==> src/rtl/usb_fs_pkg.sv <==
// usb_fs_pkg: PID codes and state encodings shared by the full-speed protocol engines.
package usb_fs_pkg;

   localparam logic [3:0] PID_ACK   = 4'b0010;
   localparam logic [3:0] PID_NAK   = 4'b1010;
   localparam logic [3:0] PID_STALL = 4'b1110;
   localparam logic [3:0] PID_DATA0 = 4'b0011;
   localparam logic [3:0] PID_DATA1 = 4'b1011;
   localparam logic [3:0] PID_IN    = 4'b1001;
   localparam logic [3:0] PID_SETUP = 4'b1101;

   typedef enum logic [1:0] {
      EP_READY_FOR_PKT = 2'd0,
      EP_PKT_READY     = 2'd1,
      EP_STALL         = 2'd2
   } ep_state_e;

   typedef enum logic [1:0] {
      XFER_IDLE      = 2'd0,
      XFER_RCVD_IN   = 2'd1,
      XFER_SEND_DATA = 2'd2,
      XFER_WAIT_ACK  = 2'd3
   } xfer_state_e;

   function automatic logic [3:0] data_pid(input logic toggle);
      return toggle ? PID_DATA1 : PID_DATA0;
   endfunction

endpackage

==> src/rtl/usb_fs_in_pe_if.sv <==
// usb_fs_in_pe_if: endpoint, packet-decoder and packet-encoder signals of the IN protocol engine.
// slave = the protocol engine, master = the surrounding logic driving it.
interface usb_fs_in_pe_if #(
   parameter int NUM_IN_EPS = 1
);
   logic [NUM_IN_EPS-1:0] reset_ep;
   logic [6:0]            dev_addr;
   logic [NUM_IN_EPS-1:0] in_ep_data_free;
   logic [NUM_IN_EPS-1:0] in_ep_data_put;
   logic [7:0]            in_ep_data;
   logic [NUM_IN_EPS-1:0] in_ep_data_done;
   logic [NUM_IN_EPS-1:0] in_ep_stall;
   logic [NUM_IN_EPS-1:0] in_ep_acked;
   logic                  rx_pkt_start;
   logic                  rx_pkt_end;
   logic                  rx_pkt_valid;
   logic [3:0]            rx_pid;
   logic [6:0]            rx_addr;
   logic [3:0]            rx_endp;
   logic                  tx_pkt_start;
   logic [3:0]            tx_pid;
   logic                  tx_data_avail;
   logic                  tx_data_get;
   logic [7:0]            tx_data;
   logic                  tx_pkt_end;

   modport slave (
      input  reset_ep, dev_addr, in_ep_data_put, in_ep_data, in_ep_data_done, in_ep_stall,
      input  rx_pkt_start, rx_pkt_end, rx_pkt_valid, rx_pid, rx_addr, rx_endp,
      input  tx_data_get, tx_pkt_end,
      output in_ep_data_free, in_ep_acked, tx_pkt_start, tx_pid, tx_data_avail, tx_data
   );

   modport master (
      output reset_ep, dev_addr, in_ep_data_put, in_ep_data, in_ep_data_done, in_ep_stall,
      output rx_pkt_start, rx_pkt_end, rx_pkt_valid, rx_pid, rx_addr, rx_endp,
      output tx_data_get, tx_pkt_end,
      input  in_ep_data_free, in_ep_acked, tx_pkt_start, tx_pid, tx_data_avail, tx_data
   );
endinterface

==> src/rtl/usb_fs_in_ep_buffer.sv <==
// usb_fs_in_ep_buffer: byte store for all IN endpoints, one write port and one
// asynchronous read port, both addressed as {endpoint, byte offset}.
module usb_fs_in_ep_buffer #(
   parameter int EW = 1,
   parameter int AW = 5
) (
   input  logic          clk,
   input  logic          wr_en_i,
   input  logic [EW-1:0] wr_ep_i,
   input  logic [AW-1:0] wr_addr_i,
   input  logic [7:0]    wr_data_i,
   input  logic [EW-1:0] rd_ep_i,
   input  logic [AW-1:0] rd_addr_i,
   output logic [7:0]    rd_data_o
);
   logic [7:0] mem_q [0:(2**(EW+AW))-1];

   // byte write from the endpoint side
   always_ff @(posedge clk) begin
      if (wr_en_i) begin
         mem_q[{wr_ep_i, wr_addr_i}] <= wr_data_i;
      end
   end

   assign rd_data_o = mem_q[{rd_ep_i, rd_addr_i}];
endmodule

==> src/rtl/usb_fs_in_pe.sv <==
// usb_fs_in_pe: USB full-speed IN protocol engine, one packet buffer per IN endpoint.
// Define USB_IN_ACK_TIMEOUT_EN to abandon WAIT_ACK after ACK_TIMEOUT cycles without a handshake.
module usb_fs_in_pe
   import usb_fs_pkg::*;
#(
   parameter int NUM_IN_EPS         = 1,
   parameter int MAX_IN_PACKET_SIZE = 32,
   parameter int ACK_TIMEOUT        = 1023
) (
   input logic           clk,
   input logic           reset,
   usb_fs_in_pe_if.slave bus
);
   localparam int EW = (NUM_IN_EPS > 1) ? $clog2(NUM_IN_EPS) : 1;
   localparam int AW = $clog2(MAX_IN_PACKET_SIZE);
   localparam int PW = AW + 1;
   localparam logic [PW-1:0] MAX_PKT = PW'(MAX_IN_PACKET_SIZE);
   localparam logic [4:0]    NUM_EPS = 5'(NUM_IN_EPS);

   ep_state_e             ep_state_q [NUM_IN_EPS];
   ep_state_e             ep_state_d [NUM_IN_EPS];
   logic [PW-1:0]         put_addr_q [NUM_IN_EPS];
   logic [PW-1:0]         put_addr_d [NUM_IN_EPS];
   logic [NUM_IN_EPS-1:0] toggle_q, toggle_d, acked_q, acked_d;
   xfer_state_e           xfer_q, xfer_d;
   logic [EW-1:0]         cur_ep_q, cur_ep_d;
   logic [PW-1:0]         get_addr_q, get_addr_d;

   logic                  tok_ok_s, in_tok_s, setup_tok_s, ack_s, xfer_abort_s, ack_timeout_s;
   logic [EW-1:0]         tok_ep_s, wr_ep_s;
   logic [AW-1:0]         wr_addr_s;
   logic                  wr_en_s, avail_s, pkt_start_s;
   logic [3:0]            pid_s;
   logic [7:0]            rd_data_s;
   logic [NUM_IN_EPS-1:0] free_s, setup_hit_s, ack_hit_s, wr_hit_s;

   assign tok_ok_s     = bus.rx_pkt_end && bus.rx_pkt_valid && (bus.rx_addr == bus.dev_addr)
                         && ({1'b0, bus.rx_endp} < NUM_EPS);
   assign tok_ep_s     = bus.rx_endp[EW-1:0];
   assign in_tok_s     = tok_ok_s && (bus.rx_pid == PID_IN);
   assign setup_tok_s  = tok_ok_s && (bus.rx_pid == PID_SETUP);
   assign ack_s        = (xfer_q == XFER_WAIT_ACK) && bus.rx_pkt_end && bus.rx_pkt_valid
                         && (bus.rx_pid == PID_ACK);
   assign xfer_abort_s = (xfer_q != XFER_IDLE) && bus.reset_ep[cur_ep_q];
   assign avail_s      = (xfer_q == XFER_SEND_DATA) && (get_addr_q < put_addr_q[cur_ep_q]);

`ifdef USB_IN_ACK_TIMEOUT_EN
   localparam int TW = $clog2(ACK_TIMEOUT + 1);
   logic [TW-1:0] timeout_cnt_q;

   // cycles spent waiting for the host handshake
   always_ff @(posedge clk) begin
      if (reset || (xfer_q != XFER_WAIT_ACK)) begin
         timeout_cnt_q <= '0;
      end else begin
         timeout_cnt_q <= timeout_cnt_q + 1'b1;
      end
   end

   assign ack_timeout_s = (xfer_q == XFER_WAIT_ACK) && (timeout_cnt_q == TW'(ACK_TIMEOUT - 1));
`else
   assign ack_timeout_s = 1'b0;
`endif

   // per-endpoint event decode; puts are one-hot so the write port is an OR of the hits
   always_comb begin
      wr_en_s   = 1'b0;
      wr_ep_s   = '0;
      wr_addr_s = '0;
      for (int n = 0; n < NUM_IN_EPS; n++) begin
         free_s[n]      = (ep_state_q[n] == EP_READY_FOR_PKT);
         setup_hit_s[n] = setup_tok_s && (tok_ep_s == EW'(n));
         ack_hit_s[n]   = ack_s && !xfer_abort_s && (cur_ep_q == EW'(n));
         wr_hit_s[n]    = bus.in_ep_data_put[n] && free_s[n] && !bus.reset_ep[n]
                          && !bus.in_ep_stall[n] && (put_addr_q[n] < MAX_PKT);
         wr_en_s        = wr_en_s | wr_hit_s[n];
         wr_ep_s        = wr_ep_s | ({EW{wr_hit_s[n]}} & EW'(n));
         wr_addr_s      = wr_addr_s | ({AW{wr_hit_s[n]}} & put_addr_q[n][AW-1:0]);
      end
   end

   // endpoint FSMs: reset_ep beats stall, stall beats everything else
   always_comb begin
      for (int n = 0; n < NUM_IN_EPS; n++) begin
         ep_state_d[n] = ep_state_q[n];
         put_addr_d[n] = put_addr_q[n];
         acked_d[n]    = ack_hit_s[n] && !bus.reset_ep[n];
         if (bus.reset_ep[n]) begin
            toggle_d[n] = 1'b0;
         end else if (setup_hit_s[n]) begin
            toggle_d[n] = 1'b1;
         end else if (ack_hit_s[n]) begin
            toggle_d[n] = ~toggle_q[n];
         end else begin
            toggle_d[n] = toggle_q[n];
         end
         if (bus.reset_ep[n]) begin
            ep_state_d[n] = EP_READY_FOR_PKT;
            put_addr_d[n] = '0;
         end else if (bus.in_ep_stall[n]) begin
            ep_state_d[n] = EP_STALL;
         end else begin
            case (ep_state_q[n])
               EP_READY_FOR_PKT: begin
                  if (wr_hit_s[n]) begin
                     put_addr_d[n] = put_addr_q[n] + 1'b1;
                  end else begin
                     put_addr_d[n] = put_addr_q[n];
                  end
                  if (bus.in_ep_data_done[n]) begin
                     ep_state_d[n] = EP_PKT_READY;
                  end else begin
                     ep_state_d[n] = EP_READY_FOR_PKT;
                  end
               end
               EP_PKT_READY: begin
                  if (ack_hit_s[n]) begin
                     ep_state_d[n] = EP_READY_FOR_PKT;
                     put_addr_d[n] = '0;
                  end else begin
                     ep_state_d[n] = EP_PKT_READY;
                  end
               end
               EP_STALL: begin
                  if (setup_hit_s[n]) begin
                     ep_state_d[n] = EP_READY_FOR_PKT;
                     put_addr_d[n] = '0;
                  end else begin
                     ep_state_d[n] = EP_STALL;
                  end
               end
               default: begin
                  ep_state_d[n] = EP_READY_FOR_PKT;
                  put_addr_d[n] = '0;
               end
            endcase
         end
      end
   end

   // transfer FSM next state and tx strobes
   always_comb begin
      xfer_d      = xfer_q;
      cur_ep_d    = cur_ep_q;
      get_addr_d  = get_addr_q;
      pkt_start_s = 1'b0;
      pid_s       = 4'b0000;
      if (xfer_abort_s) begin
         xfer_d = XFER_IDLE;
      end else begin
         case (xfer_q)
            XFER_IDLE: begin
               if (in_tok_s) begin
                  xfer_d   = XFER_RCVD_IN;
                  cur_ep_d = tok_ep_s;
               end else begin
                  xfer_d = XFER_IDLE;
               end
            end
            XFER_RCVD_IN: begin
               pkt_start_s = 1'b1;
               if (ep_state_q[cur_ep_q] == EP_STALL) begin
                  pid_s  = PID_STALL;
                  xfer_d = XFER_IDLE;
               end else if (ep_state_q[cur_ep_q] != EP_PKT_READY) begin
                  pid_s  = PID_NAK;
                  xfer_d = XFER_IDLE;
               end else begin
                  pid_s      = data_pid(toggle_q[cur_ep_q]);
                  get_addr_d = '0;
                  xfer_d     = XFER_SEND_DATA;
               end
            end
            XFER_SEND_DATA: begin
               if (bus.tx_data_get && avail_s) begin
                  get_addr_d = get_addr_q + 1'b1;
               end else begin
                  get_addr_d = get_addr_q;
               end
               if (bus.tx_pkt_end) begin
                  xfer_d = XFER_WAIT_ACK;
               end else begin
                  xfer_d = XFER_SEND_DATA;
               end
            end
            XFER_WAIT_ACK: begin
               if (bus.rx_pkt_end || ack_timeout_s) begin
                  xfer_d = XFER_IDLE;
               end else begin
                  xfer_d = XFER_WAIT_ACK;
               end
            end
            default: xfer_d = XFER_IDLE;
         endcase
      end
   end

   // state registers
   always_ff @(posedge clk) begin
      if (reset) begin
         xfer_q     <= XFER_IDLE;
         cur_ep_q   <= '0;
         get_addr_q <= '0;
         toggle_q   <= '0;
         acked_q    <= '0;
         for (int n = 0; n < NUM_IN_EPS; n++) begin
            ep_state_q[n] <= EP_READY_FOR_PKT;
            put_addr_q[n] <= '0;
         end
      end else begin
         xfer_q     <= xfer_d;
         cur_ep_q   <= cur_ep_d;
         get_addr_q <= get_addr_d;
         toggle_q   <= toggle_d;
         acked_q    <= acked_d;
         for (int n = 0; n < NUM_IN_EPS; n++) begin
            ep_state_q[n] <= ep_state_d[n];
            put_addr_q[n] <= put_addr_d[n];
         end
      end
   end

   usb_fs_in_ep_buffer #(
      .EW (EW),
      .AW (AW)
   ) u_buf (
      .clk       (clk),
      .wr_en_i   (wr_en_s),
      .wr_ep_i   (wr_ep_s),
      .wr_addr_i (wr_addr_s),
      .wr_data_i (bus.in_ep_data),
      .rd_ep_i   (cur_ep_q),
      .rd_addr_i (get_addr_q[AW-1:0]),
      .rd_data_o (rd_data_s)
   );

   assign bus.in_ep_data_free = free_s;
   assign bus.in_ep_acked     = acked_q;
   assign bus.tx_pkt_start    = pkt_start_s;
   assign bus.tx_pid          = pid_s;
   assign bus.tx_data_avail   = avail_s;
   assign bus.tx_data         = avail_s ? rd_data_s : 8'h00;
endmodule

==> src/flat_wrapper.sv <==
// flat-port wrapper written by rule: the top's interface ports become plain ports
module usb_fs_in_pe_flat import usb_fs_pkg::*;
#(
   parameter int NUM_IN_EPS         = 1,
   parameter int MAX_IN_PACKET_SIZE = 32,
   parameter int ACK_TIMEOUT        = 1023
)
  (clk, reset, bus_reset_ep, bus_dev_addr, bus_in_ep_data_put, bus_in_ep_data, bus_in_ep_data_done, bus_in_ep_stall, bus_rx_pkt_start, bus_rx_pkt_end, bus_rx_pkt_valid, bus_rx_pid, bus_rx_addr, bus_rx_endp, bus_tx_data_get, bus_tx_pkt_end, bus_in_ep_data_free, bus_in_ep_acked, bus_tx_pkt_start, bus_tx_pid, bus_tx_data_avail, bus_tx_data);
  usb_fs_in_pe_if #(.NUM_IN_EPS(NUM_IN_EPS)) bus_i ();
  input logic clk;
  input logic reset;
  input wire logic [$bits(bus_i.reset_ep)-1:0] bus_reset_ep;
  input wire logic [$bits(bus_i.dev_addr)-1:0] bus_dev_addr;
  input wire logic [$bits(bus_i.in_ep_data_put)-1:0] bus_in_ep_data_put;
  input wire logic [$bits(bus_i.in_ep_data)-1:0] bus_in_ep_data;
  input wire logic [$bits(bus_i.in_ep_data_done)-1:0] bus_in_ep_data_done;
  input wire logic [$bits(bus_i.in_ep_stall)-1:0] bus_in_ep_stall;
  input wire logic [$bits(bus_i.rx_pkt_start)-1:0] bus_rx_pkt_start;
  input wire logic [$bits(bus_i.rx_pkt_end)-1:0] bus_rx_pkt_end;
  input wire logic [$bits(bus_i.rx_pkt_valid)-1:0] bus_rx_pkt_valid;
  input wire logic [$bits(bus_i.rx_pid)-1:0] bus_rx_pid;
  input wire logic [$bits(bus_i.rx_addr)-1:0] bus_rx_addr;
  input wire logic [$bits(bus_i.rx_endp)-1:0] bus_rx_endp;
  input wire logic [$bits(bus_i.tx_data_get)-1:0] bus_tx_data_get;
  input wire logic [$bits(bus_i.tx_pkt_end)-1:0] bus_tx_pkt_end;
  output wire logic [$bits(bus_i.in_ep_data_free)-1:0] bus_in_ep_data_free;
  output wire logic [$bits(bus_i.in_ep_acked)-1:0] bus_in_ep_acked;
  output wire logic [$bits(bus_i.tx_pkt_start)-1:0] bus_tx_pkt_start;
  output wire logic [$bits(bus_i.tx_pid)-1:0] bus_tx_pid;
  output wire logic [$bits(bus_i.tx_data_avail)-1:0] bus_tx_data_avail;
  output wire logic [$bits(bus_i.tx_data)-1:0] bus_tx_data;
  assign bus_i.reset_ep = bus_reset_ep;
  assign bus_i.dev_addr = bus_dev_addr;
  assign bus_i.in_ep_data_put = bus_in_ep_data_put;
  assign bus_i.in_ep_data = bus_in_ep_data;
  assign bus_i.in_ep_data_done = bus_in_ep_data_done;
  assign bus_i.in_ep_stall = bus_in_ep_stall;
  assign bus_i.rx_pkt_start = bus_rx_pkt_start;
  assign bus_i.rx_pkt_end = bus_rx_pkt_end;
  assign bus_i.rx_pkt_valid = bus_rx_pkt_valid;
  assign bus_i.rx_pid = bus_rx_pid;
  assign bus_i.rx_addr = bus_rx_addr;
  assign bus_i.rx_endp = bus_rx_endp;
  assign bus_i.tx_data_get = bus_tx_data_get;
  assign bus_i.tx_pkt_end = bus_tx_pkt_end;
  assign bus_in_ep_data_free = bus_i.in_ep_data_free;
  assign bus_in_ep_acked = bus_i.in_ep_acked;
  assign bus_tx_pkt_start = bus_i.tx_pkt_start;
  assign bus_tx_pid = bus_i.tx_pid;
  assign bus_tx_data_avail = bus_i.tx_data_avail;
  assign bus_tx_data = bus_i.tx_data;
  usb_fs_in_pe #(.NUM_IN_EPS(NUM_IN_EPS), .MAX_IN_PACKET_SIZE(MAX_IN_PACKET_SIZE), .ACK_TIMEOUT(ACK_TIMEOUT)) u_core (.clk(clk), .reset(reset), .bus(bus_i));
endmodule
==> config.mk <==
export PLATFORM = asap7
export DESIGN_NAME = usb_fs_in_pe_flat
export DESIGN_NICKNAME = d
export VERILOG_FILES = /design/src/rtl/usb_fs_pkg.sv /design/src/rtl/usb_fs_in_pe_if.sv /design/src/rtl/usb_fs_in_ep_buffer.sv /design/src/rtl/usb_fs_in_pe.sv /design/src/flat_wrapper.sv
export SDC_FILE = /design/constraint.sdc
export NUM_CORES = 1
export LEC_CHECK = 0
export BUFFER_PORTS_ARGS = -buffer_cell BUFx4_ASAP7_75t_R
export CAP_MARGIN = 20
export CORE_MARGIN = 2
export CORE_UTILIZATION = 56
export CORNER = BC
export DETAILED_ROUTE_END_ITERATION = 10
export PLACE_DENSITY = 0.78
export SETUP_SLACK_MARGIN = 10.0
export SYNTH_ARGS = -nofsm -noshare
export SYNTH_HDL_FRONTEND = slang
export SYNTH_SLANG_ARGS = --single-unit
export TNS_END_PERCENT = 10
==> constraint.sdc <==
# times in ps, capacitances in fF
create_clock -name clk -period 232 [get_ports clk]
set_input_delay 11.6 -clock clk [delete_from_list [all_inputs] [get_ports clk]]
set_output_delay 11.6 -clock clk [all_outputs]
set_load 10 [all_outputs]
### Word level (Yosys, flattened, before mapping)

Memories as Yosys holds them, arrays and structs flattened.
Index checks and enable logic that the tools add are counted.

| word-level totals | value |
|---|---|
| bits in registers | 11 |
| bits in writable memories | 520 |
| bits of input ports | 41 |
| word-level logic and storage cells | 109 |
| memories | 3 |

Memories:

| name | depth | width | read ports | clocked after Yosys merged registers in | write ports | line | text |
|---|---|---|---|---|---|---|---|
| u_core.u_buf.mem_q | 64 | 8 | 1 | 0 | 1 | usb_fs_in_ep_buffer.sv:16 | `logic [7:0] mem_q [0:(2**(EW+AW))-1];` |
| u_core.put_addr_q | 1 | 6 | 2 | 0 | 1 | usb_fs_in_pe.sv:22 | `logic [PW-1:0] put_addr_q [NUM_IN_EPS];` |
| u_core.ep_state_q | 1 | 2 | 2 | 0 | 1 | usb_fs_in_pe.sv:20 | `ep_state_e ep_state_q [NUM_IN_EPS];` |

| operators by class | value |
|---|---|
| $add $sub $neg | 2 |
| order comparisons | 4 |
| equality and inequality tests | 14 |
| multiplexer cells | 43 |
| bitwise operators | 5 |
| reduce and logical (&&, ||, !) cells | 33 |

Operators by type and width:

| cell | number |
|---|---|
| 6-bit 2-to-1 mux | 9 |
| 4-bit 2-to-1 mux | 5 |
| 1-bit logical AND | 19 |
| 6-bit case mux with 3 select lines | 1 |
| 1-bit 2-to-1 mux | 17 |
| 2-bit 2-to-1 mux | 7 |
| 6-bit by 1-bit adder with 6-bit output (second input constant) | 2 |
| 6-bit case mux with 2 select lines | 1 |
| 2-bit equality test (second input constant) | 4 |
| 4-bit equality test (second input constant) | 2 |
| 8-bit 2-to-1 mux | 1 |
| 2-bit case mux with 4 select lines | 1 |
| 7-bit equality test | 1 |
| 6-bit less-than comparator | 1 |
| 6-bit less-than comparator (second input constant) | 1 |
| 2-bit inequality test (second input constant) | 3 |
| 2-bit case mux with 3 select lines | 1 |
| 2-bit nonzero test | 3 |
| 2-bit OR reduction | 3 |
| 6-bit OR reduction | 1 |
| 5-bit AND | 1 |
| 5-bit AND reduction | 1 |
| 2-bit by 1-bit equality test with 1-bit output (second input constant) | 2 |
| 4-bit by 2-bit equality test with 1-bit output (second input constant) | 1 |
| 7 further kinds | 13 |

### Logic depth before layout (Yosys ltp)

Gate-level depths: netlist of the first run.

| depth | value |
|---|---|
| depth in word-level cells | 11 |
| depth in mapped cells | 9 |
| gate-level depth less buffers | 7 |

### Hierarchy

From an unflattened synthesis of the first run, not the netlist that was laid out.

| unflattened totals | value |
|---|---|
| cells, all modules | 2946 |
| area total of the unflattened synthesis | 368.262 um^2 |

Modules (own cells, without submodules):

| module | times used | cells each | area each (um^2) | sequential area each (um^2) |
|---|---|---|---|---|
| usb_fs_in_ep_buffer | 1 | 2763 | 347.194 | 149.299 |
| usb_fs_in_pe | 1 | 183 | 21.068 | 5.540 |

### Least setup slack after synthesis of the first run

No wires, ideal clock.

| timing path | value |
|---|---|
| kind | register to output |
| start point | mem u_core.put_addr_q[0][4] (netlist name) |
| end point | out bus_tx_data[0] |
| arrival | 257.2 ps |
| slack | -36.8 ps |
| cell stages (with the launch flop) | 9 |
| path through | DFFHQNx1 > BUFx3 > XOR2x2 > AO221x1 > AOI21x1 > AOI211x1 > AND3x1 > OA21x2 > AO21x1 |

RTL lines:

| item | line | text |
|---|---|---|
| from (decl) | usb_fs_in_pe.sv:22 |  |
| to (decl) | flat_wrapper.sv:31 | `output wire logic [$bits(bus_i.tx_data)-1:0] bus_tx_data;` |

### Worst setup path after layout of the first run

| timing path | value |
|---|---|
| start point | reg u_core.get_addr_q[0] |
| end point | out bus_tx_data[1] |

| between the ends | value |
|---|---|
| word-level cells in the longest chain between the ends | 3 |
| elaborated cells between the ends (all ways) | 4 |
| classes of those cells | order compare (1); mux (1); reduce/logical (1); memory (1) |

RTL lines:

| item | line | text |
|---|---|---|
| from (decl) | usb_fs_in_pe.sv:27 | `logic [PW-1:0] get_addr_q, get_addr_d;` |
| from (signal assigned) | usb_fs_in_pe.sv:213 | `get_addr_q <= get_addr_d;` |
| parallel branches: the longest is 2 deep, another holds memory read 64 x 8 bit | -- |  |
| 8-bit 2-to-1 mux * | usb_fs_in_pe.sv:242 | `assign bus.tx_data = avail_s ? rd_data_s : 8'h00;` |

Mark *: on every way between the ends.

==> results of run 1 <==
## worst max-delay path, cell delays in order, from the launching register on
cell and delay [ps]:
DFFHQNx3 55, BUFx12f 20, BUFx3 21, NAND2x1 6, OA211x2 28, OR3x1 23, AND3x1 16, OA21x2 19
AO21x2 20, BUFx6f 16
## power by group
part | internal, mW | total, mW | switching [mW]
clock network | 0.865 | 1.51 | 0.649
registers | 1.81 | 1.82 | 0.0105
logic | 0.109 | 0.204 | 0.0946
## repair_timing
| action | CTS | global route |
|---|---|---|
| endpoints found under the hold margin | 275 | 0 |
| hold buffers | 61 | 0 |
| resized for setup | 38 | 14 |
| endpoints found under the setup margin | 53 | 42 |
| pin swaps | 5 | 10 |
| setup buffers | 2 | 0 |
## metrics by stage
stage | std cells | setup TNS (ps)
detailed placement | 1740 | -56.4
global placement | 1740 | -56.1
global route | 1863 | -773
CTS | 1863 | -663
floorplan | 1599 | -473
finish | 1863 | -675
## worst paths after layout
kind              cells after the start                             endpoint  slack, ps                                 from
setup reg to reg                      9    u_core.get_addr_q[1]$_SDFFE_PP0P_         -5    u_core.get_addr_q[0]$_SDFFE_PP0P_
setup / recovery                      9                       bus_tx_data[1]        -80    u_core.get_addr_q[0]$_SDFFE_PP0P_
hold / removal                        4  u_core.u_buf.mem_q[15][0]$_DFFE_PP_          4                    bus_in_ep_data[0]
hold reg to reg                       2  u_core.u_buf.mem_q[28][2]$_DFFE_PP_         47  u_core.u_buf.mem_q[28][2]$_DFFE_PP_
## kinds of logic (layout without fill, tap and decap cells)
group | Yosys count | in the layout
flops | 275 | 275
simple gates | 512 | 512
compound gates | 524 | 524
buf+inv | 278 | 406
xor+xnor | 9 | 9
fa+ha+maj | 1 | 1
## sequential cells by signal (all words and copies together), names as in the netlist
signal	cells
u_core.u_buf.mem_q	256
u_core.put_addr_q	6
u_core.xfer_q	2
u_core.cur_ep_q	1
u_core.get_addr_q	6
u_core.ep_state_q	2
u_core.toggle_q	1
u_core.bus.in_ep_acked	1
## cells in the mapped netlist, drive strengths merged
| cell | number |
|---|---|
| DFFHQN | 275 |
| AO21 | 271 |
| NOR2 | 181 |
| NAND2 | 157 |
| BUF | 143 |
| INV | 135 |
| OA211 | 108 |
| OA21 | 107 |
| OR3 | 51 |
| AND2 | 44 |
| AND3 | 39 |
| OAI21 | 21 |
| AND4 | 13 |
| OR2 | 10 |
| OR5 | 9 |
| XOR2 | 8 |
| AOI21 | 6 |
| OR4 | 6 |
| AO32 | 4 |
| AND5 | 2 |
| AO221 | 2 |
| OAI22 | 2 |
| AO22 | 1 |
| AOI211 | 1 |
| MAJ | 1 |
| OA222 | 1 |
| XNOR2 | 1 |
## layer usage
metal  routed length [um]  global-route usage, %  vias up
M7                      0                      0        -
M4                    470                   1.79      129
M1                      -                      -     5562
M6                      8                      0        0
M2                   1630                   24.1     7677
M3                   2100                   20.2      922
M5                    150                   2.32        3
## layout make-up
cell class | instances | area [um^2] | share of cell area [%]
clock buffers | 59 | 8.31 | 3.75
clock inverters | 1 | 0.0729 | 0.0329
inverters | 135 | 6.05 | 2.73
multi-input cells | 1046 | 101 | 45.5
flip-flops and latches | 275 | 80.3 | 36.2
well taps | 136 | 3.97 | 1.79
repair buffers | 211 | 22.1 | 10.0
==> results by group, run 1 <==
CTS
  • CTS H-tree depth: 2
  • CTS sink cnt: 275
  • Worst-Skew Late Latency: 69 ps
  • Number of CTS-inserted buffers: 34
  • CTS tree: done
  • Clock root buffer: BUFx4
  • Clk slew on worst S/H paths: 12 ps
  • Clk buf depth: 3

Floorplanning
  • Die footprint: 518 um^2
  • Initial core utilization: 57.5%
  • Die Span Y: 22.8 um
  • Core ar.: 343 um^2
  • Ports: 57
  • Chip Width: 22.8 um
  • Cell Rows: 68

Flow run
  • Max_cap viols: 0

Timing
  • Slew headroom: 65.5%
  • Clock skew: 4.34 ps
  • Hold Vio Cnt, Final: 0
  • Fmax: 3.21 GHz
  • Final worst hold slack: 3.50 ps
  • Final period demand of the worst path: 312 ps
  • Max Slew Vio Count: 0
  • Setup Viol. Count Final: 12
  • Slew @ Worst Pin: 110 ps
  • RSZ-0062 raised after global routing: true
  • Fin crit share: 134%
  • Setup ws final: -79.6 ps

Finish
  • Layout area overhead: 12.3%
  • Most common cell after layout, fill and taps aside: DFFHQNx1
  • Fin area: 221 um^2
  • Most frequent cells in the layout: DFFHQNx1 (271), AO21x1 (263), NOR2x1 (181), NAND2x1 (153), INVx1 (129)
  • Fin util: 64.6%
  • Share of cells above drive strength 1: 33.8%
  • Inserted Diodes: 0
  • Nets: 1,744
  • Final-layout fill cell count: 1,693

Critical path
  • Worst Setup Start Kind: register
  • Crit path max fanout: 13
  • Crit path required time: 220 ps
  • Critical Path AT: 300 ps
  • CP Class: register to output pin
  • CP endpoint kind: output pin

Logic synthesis
  • Syn_area_per_cell: 0.123 um^2
  • Top cells by area, synth: DFFHQNx1 (41%), AO21x1 (12%), NOR2x1 (8.0%)
  • Syn_nets: 1,640
  • Cell accounting for the most synthesized area: DFFHQNx1
  • Post-Syn Instances: 1,599
  • Synth unique cells: 38
  • Synth warn: 33
  • Share of the synthesized area in the top cell type: 40.7%
  • Register area share after synthesis: 40.7%
  • Post-synthesis xor/xnor area fraction: 0.732%
  • Netlist Area Pre-Place: 197 um^2
  • Post-synthesis simple-gate area fraction: 23.5%
  • Adder-cell area share of the yosys netlist: 0.0665%
  • Flops & latches, synth: 275
  • Compound-Gate Fraction of Synth Area: 26.3%
  • Largest family of logic cells by synthesized area: compound AO/OA/AOI/OAI gates

Power and ir drop
  • Pleak: 170 nW
  • Power Density: 16,000 mW/mm^2
  • Worst VDD drop: 5.23 mV
  • Tot Pwr: 3.54 mW

Global route
  • GR Util All Layers: 9.99%
  • Number of global-route vias before repair: 12,600
  • Overflow after GRT: 0
  • Global-route wire length before repair: 6.69 mm
  • Largest net degree at the start of global routing: 33

Run status
  • Status: complete, but fails checks
  • Violated checks: setup timing

Route
  • Total number of vias: 14,300
  • Via density: 7.67
  • Number of DRC markers in iteration 0: 334
  • Wire length per cell: 2.34 um
  • WL final: 4.36 mm
  • Antenna Nets Post-Route: 0
  • Residual DRC: 0
  • First-pass iteration count of the detailed router: 4

Place
  • Final RePlAce weighted congestion: 0.569
  • Post-DP HPWL: 2.77 mm
  • Dpl ws: -8.26 ps
  • Placed Area: 206 um^2
  • Buffers added on ports: 55

Min path
  • Worst hold path type: input pin to register
Power figures use the tool's default switching activity.
==> inputs of run 2 (changes only) <==
- CORE_UTILIZATION: 56 -> 57
- CTS_BUF_LIST: not set -> BUFx4_ASAP7_75t_R
- PLACE_DENSITY: 0.78 -> 0.79
==> run 2 against run 1 <==
The flow still finishes with violations (setup timing). Clock-buffer cell count rose by 6. Final cell count rose by 0.59%. Design area grew 0.28%.
==> results by group, run 2 (same netlist as run 1, synthesis figures left out) <==
Timing
  • Max Slew Vio Count: 0 (unchanged)
  • Fin crit share: 138% (+3.4 points)
  • RSZ-0062 raised after global routing: true
  • Slew headroom: 65.1% (-0.44 points)
  • Final period demand of the worst path: 320 ps (+7.92 ps)
  • Setup ws final: -87.6 ps (-7.92 ps)
  • Hold Vio Cnt, Final: 0 (unchanged)
  • Fmax: 3.13 GHz (-2.5%)
  • Setup Viol. Count Final: 15 (+3)
  • Clock skew: 4.12 ps (-0.222 ps)
  • Slew @ Worst Pin: 112 ps (+1.40 ps)

Critical path
  • Critical Path AT: 308 ps (+8 ps)
  • CP endpoint kind: output pin
  • Crit path max fanout: 6 (-7)
  • Worst Setup Start Kind: register
  • R2R Setup Slk: -21 ps (-16 ps)
  • CP Class: register to output pin
  • Crit path required time: 220 ps (about the same)

Place
  • Buffers added on ports: 55 (unchanged)
  • Dpl ws: -13.0 ps (-4.69 ps)
  • Final RePlAce weighted congestion: 0.592 (+4.0%)
  • Post-DP HPWL: 2.83 mm (+2.0%)

Floorplanning
  • Chip Width: 22.6 um (-0.72%)
  • Core ar.: 340 um^2 (-0.87%)
  • Cell Rows: 68 (unchanged)
  • Die Span Y: 22.6 um (-0.72%)
  • Die footprint: 511 um^2 (-1.4%)
  • Initial core utilization: 58.0% (+0.50 points)
  • Ports: 57 (unchanged)

Min path
  • Worst hold path type: input pin to register

Finish
  • Biggest regs: u_core.u_buf.mem_q: 256 flops, u_core.get_addr_q: 6 flops, u_core.put_addr_q: 6 flops
  • Biggest register: u_core.u_buf.mem_q
  • Footprint of the multi-input gates: 102 um^2 (+0.94%)
  • Inserted Diodes: 0 (unchanged)
  • Final-layout fill cell count: 1,666 (-1.6%)
  • Share of cells above drive strength 1: 35.2% (+1.4 points)
  • Largest register FFs: 256 (unchanged)
  • Register Area: 80.3 um^2 (unchanged)
  • Nets: 1,760 (+0.92%)
  • Most common cell after layout, fill and taps aside: DFFHQNx1
  • Layout area overhead: 12.6%
  • Most frequent cells in the layout: DFFHQNx1 (271), AO21x1 (263), NOR2x1 (166), NAND2x1 (151), INVx1 (129)

Route
  • Residual DRC: 0 (unchanged)
  • Via density: 7.69 (+0.28%)
  • Antenna Nets Post-Route: 0 (unchanged)
  • Wire length per cell: 2.33 um (-0.38%)
  • Number of DRC markers in iteration 0: 414 (+24%)
  • First-pass iteration count of the detailed router: 4 (unchanged)
  • Total number of vias: 14,400 (+0.87%)
  • WL final: 4.37 mm (+0.21%)

Flow run
  • Max_cap viols: 0 (unchanged)

CTS
  • Clk slew on worst S/H paths: 13 ps (about the same)
  • Worst-Skew Late Latency: 71 ps (+2 ps)
  • CTS tree: done
  • Clock root buffer: BUFx4
  • Clk buf depth: 3 (unchanged)
  • Number of CTS-inserted buffers: 47 (+38%)
  • CTS sink cnt: 275 (unchanged)
  • CTS H-tree depth: 2 (unchanged)

Run status
  • Violated checks: setup timing
  • Status: complete, but fails checks

Global route
  • Number of global-route vias before repair: 12,900 (+1.8%)
  • GR Util All Layers: 10.0% (+0.058 points)
  • Overflow after GRT: 0 (unchanged)
  • Global-route wire length before repair: 6.72 mm (+0.42%)
  • Largest net degree at the start of global routing: 50 (+52%)

Power and ir drop
  • Clk network pwr share: 39.1% (-3.7 points)
  • Pleak: 173 nW (+1.9%)
  • Worst VDD drop: 3.81 mV (-27%)
  • Switch Pwr: 729 uW (-3.3%)
  • Net Sw Frac: 22.1% (+0.73 points)
  • Tot Pwr: 3.31 mW (-6.5%)
  • P_int: 2.58 mW (-7.4%)
  • Combinational share of power: 6.0% (+0.2 points)
  • Power Density: 14,900 mW/mm^2 (-6.8%)
  • Sequential Power Share: 54.9% (+3.5 points)
-- run 2: cell count changes in the layout (fill, tap and decap cells not counted), sizes merged --
cell / previous run / this run
INV: 136 / 138
BUF: 270 / 279
-- run 2: area by class of cell --
type | count | area share (%)
multi-input cells | 1046 | 45.8
flip-flops and latches | 275 | 36.1
repair buffers | 214 | 10.5
clock buffers | 65 | 2.99
inverters | 135 | 2.73
well taps | 136 | 1.79
clock inverters | 3 | 0.0853
-- run 2: critical path, stage by stage, from the launching register on --
cell and delay (ps):
DFFHQNx3 54, BUFx6f 19, BUFx12f 15, BUFx12f 15, NAND2x1 7, OA211x2 27, OR3x1 21, AND3x1 16
OA21x2 18, AO21x2 20, BUFx6f 17
-- run 2: metal layers --
layer	GRT usage, %	wire, um	share of wire, %	up-vias
M1	-	-	-	5589
M2	24.0	1560	36	7723
M3	20.3	2110	48	971
M4	2.22	572	13	132
M5	2.06	118	2.7	2
M6	0	1	0.023	0
M7	0	0	0	-
-- run 2: power by group through the flow --
stage               registers (mW)  clock network, mW  logic, mW
floorplan                     1.88                  0      0.139
global placement              1.88                  0      0.178
detailed placement            1.88                  0      0.179
CTS                           1.82               1.29      0.195
global route                  1.82               1.36      0.204
finish                        1.82               1.29      0.197
-- run 2: worst paths after layout --
path,start,end,cells past startpoint
setup / recovery,u_core.get_addr_q[0]$_SDFFE_PP0P_,bus_tx_data[4],10
hold / removal,bus_rx_pid[2],u_core.cur_ep_q$_SDFFE_PP0P_,5
setup reg to reg,u_core.get_addr_q[0]$_SDFFE_PP0P_,u_core.get_addr_q[1]$_SDFFE_PP0P_,11
hold reg to reg,u_core.u_buf.mem_q[10][1]$_DFFE_PP_,u_core.u_buf.mem_q[10][1]$_DFFE_PP_,2
-- run 2: timing repair --
action	in CTS	in global routing
resized for setup	60	34
hold endpoints to repair	275	0
pin swaps	36	34
setup buffers	6	0
cloned	7	1
setup endpoints to repair	67	142
hold buffers	51	0
-- run 2: through the flow --
stage               util [%]  cell area [um^2]  TNS, ps  cells  hold WS [ps]
global route            65.3               222     -957   1874         0.715
floorplan                  -               198     -473   1599          15.2
finish                  65.3               222     -844   1874          3.78
global placement        60.6               206    -96.1   1741          33.2
CTS                     64.8               220     -826   1873         0.737
detailed placement      60.6               206     -109   1741          32.9
==> inputs of run 3 (changes only) <==
- RECOVER_POWER: not set -> 50
==> run 3 against run 2 <==
The flow still finishes with violations (setup timing). Sequential cell count unchanged. Setup slack got worse by 0.77 ps. Routed wire length about the same. Clock-buffer cell count unchanged. Combinational power about the same. First-iteration DRC count increased by 1.7%. Critical path depth unchanged. Clock power about the same. Critical endpoint is now bus_tx_data[2].
==> results by group, run 3 (same netlist as run 1, synthesis figures left out) <==
Run status
  • Status: complete, but fails checks
  • Violated checks: setup timing

Place
  • Buffers added on ports: 55 (unchanged)
  • Post-DP HPWL: 2.83 mm (unchanged)
  • Final RePlAce weighted congestion: 0.592 (unchanged)

Power and ir drop
  • Tot Pwr: 3.30 mW (about the same)
  • Worst VDD drop: 3.82 mV (+0.25%)
  • Pleak: 172 nW (-0.68%)
  • Power Density: 14,900 mW/mm^2 (+0.24%)

Finish
  • Fin util: 65.1% (-0.21 points)
  • Nets: 1,760 (unchanged)
  • Largest register FFs: 256 (unchanged)
  • Most frequent cells in the layout: DFFHQNx1 (271), AO21x1 (263), NOR2x1 (166), NAND2x1 (152), INVx1 (129)
  • Inserted Diodes: 0 (unchanged)
  • Biggest regs: u_core.u_buf.mem_q: 256 flops, u_core.get_addr_q: 6 flops, u_core.put_addr_q: 6 flops
  • Layout area overhead: 12.2%
  • Most common cell after layout, fill and taps aside: DFFHQNx1
  • Share of cells above drive strength 1: 34.9% (-0.23 points)
  • Final-layout fill cell count: 1,678 (+0.72%)
  • Biggest register: u_core.u_buf.mem_q

Critical path
  • Critical Path AT: 309 ps (about the same)
  • CP endpoint kind: output pin
  • CP Class: register to output pin
  • Critical path's slowest cell: DFFHQNx3
  • CP delay by family, top: buffers and inverters
  • Crit path max fanout: 8 (+2)
  • Worst path bufs/invs: 4 (unchanged)
  • Max incr delay on CP: 54 ps (about the same)
  • Crit path required time: 220 ps (about the same)
  • Crit path cell chain: BUFx6f -> BUFx12f -> BUFx12f -> NAND2x1 -> OA211x2 -> OR3x1 -> AND3x1 -> OA21x2 -> AO21x2 -> BUFx6f
  • Worst Setup Start Kind: register

CTS
  • Number of CTS-inserted buffers: 47 (unchanged)
  • CTS sink cnt: 275 (unchanged)
  • CTS tree: done
  • Clk slew on worst S/H paths: 13 ps (about the same)
  • Clock root buffer: BUFx4
  • CTS H-tree depth: 2 (unchanged)
  • Clk buf depth: 3 (unchanged)
  • Worst-Skew Late Latency: 71 ps (about the same)

Timing
  • Hold Vio Cnt, Final: 0 (unchanged)
  • Fmax: 3.12 GHz (-0.24%)
  • Setup Viol. Count Final: 152 (+137)
  • Final period demand of the worst path: 320 ps (+0.765 ps)
  • Max Slew Vio Count: 0 (unchanged)
  • RSZ-0062 raised after global routing: true
  • Setup ws final: -88.3 ps (-0.765 ps)
  • Fin crit share: 138% (+0.33 points)
  • Clock skew: 4.01 ps (-0.104 ps)
  • Slew @ Worst Pin: 113 ps (+0.802 ps)
  • Setup TNS Final: -1568 ps (-723 ps)
  • Slew headroom: 64.8% (-0.25 points)

Global route
  • GR Util All Layers: 10.0% (unchanged)
  • Global-route wire length before repair: 6.72 mm (unchanged)
  • Largest net degree at the start of global routing: 50 (unchanged)
  • Overflow after GRT: 0 (unchanged)
  • Number of global-route vias before repair: 12,900 (unchanged)

Flow run
  • Max_cap viols: 0 (unchanged)

Route
  • Antenna Nets Post-Route: 0 (unchanged)
  • First-pass iteration count of the detailed router: 4 (unchanged)
  • Routed wl M4: 573 um (+0.17%)
  • Number of DRC markers in iteration 0: 421 (+1.7%)
  • Total number of vias: 14,500 (+0.28%)
  • WL final: 4.37 mm (about the same)
  • WL M2: 1.57 mm (+0.19%)
  • Via density: 7.72 (+0.28%)
  • Wire length per cell: 2.33 um (about the same)
  • Residual DRC: 0 (unchanged)
  • WL M3: 2.11 mm (-0.33%)

Floorplanning
  • Ports: 57 (unchanged)
  • Chip Width: 22.6 um (unchanged)
  • Core ar.: 340 um^2 (unchanged)
  • Die footprint: 511 um^2 (unchanged)
  • Initial core utilization: 58.0% (unchanged)
  • Die Span Y: 22.6 um (unchanged)
  • Cell Rows: 68 (unchanged)

Min path
  • Worst hold path type: input pin to register
==> run 3: cell types whose count changed in the layout (fill, tap and decap cells not counted), moves of 3 or more <==
| cell | previous run | this run |
|---|---|---|
| BUFx2 | 51 | 62 |
| BUFx6f | 44 | 41 |
| BUFx4 | 109 | 106 |
| BUFx3 | 53 | 48 |
==> run 3: final cells by class <==
cell class / instances / area (um^2) / area share (%)
Clock buffer: 65 / 6.63 / 3.00
Inverter: 135 / 6.07 / 2.74
Timing Repair Buffer: 214 / 23.0 / 10.4
Multi-Input combinational cell: 1046 / 101 / 45.8
Sequential cell: 275 / 80.3 / 36.2
Clock inverter: 3 / 0.190 / 0.0856
Tap cell: 136 / 3.97 / 1.79
==> run 3: metal layers <==
layer | vias to the layer above | track usage [%] | share of wire, %
M7 | - | 0 | 0
M6 | 0 | 0 | 0
M5 | 0 | 2.06 | 2.8
M4 | 133 | 2.22 | 13
M3 | 986 | 20.3 | 48
M2 | 7750 | 24.0 | 36
M1 | 5589 | - | -
==> run 3: power by group <==
part	switching, mW	leakage (nW)	internal [mW]	total, mW
logic	0.0901	130	0.105	0.196
clock network	0.628	5.06	0.664	1.29
registers	0.0101	36.9	1.81	1.82
==> run 3: per-stage QoR <==
stage	cell area, um^2	instances	setup slack (ps)	hold slack (ps)
6_report	221	1874	-88.3	3.70
5_1_grt	221	1874	-94.8	0.715
4_1_cts	220	1873	-84.8	0.737
3_5_place_dp	206	1741	-13.0	32.9
3_3_place_gp	206	1741	-12.0	33.2
2_1_floorplan	198	1599	-31.8	15.2
==> run 3: worst min-delay path: cells and delay by family <==
family	cells	cell delay [ps]
buf+inv	3	41
simple gates	2	33
==> run 3: final timing paths <==
| check | cells past startpoint | start | slack (ps) | to |
|---|---|---|---|---|
| worst max-delay path | 10 | u_core.get_addr_q[0]$_SDFFE_PP0P_ | -88 | bus_tx_data[2] |
| worst min-delay path | 5 | bus_rx_pid[2] | 4 | u_core.cur_ep_q$_SDFFE_PP0P_ |
| worst max register to register | 11 | u_core.get_addr_q[0]$_SDFFE_PP0P_ | -21 | u_core.get_addr_q[1]$_SDFFE_PP0P_ |
| worst min register to register | 2 | u_core.u_buf.mem_q[10][1]$_DFFE_PP_ | 46 | u_core.u_buf.mem_q[10][1]$_DFFE_PP_ |
==> run 3: what timing repair did <==
action                     4_1_cts  5_1_grt
gates resized for setup         60       34
cloned                           7        1
setup buffers                    6        0
hold endpoints to repair       275        0
hold buffers                    51        0
pin swaps                       36       34
setup endpoints to repair       67      142
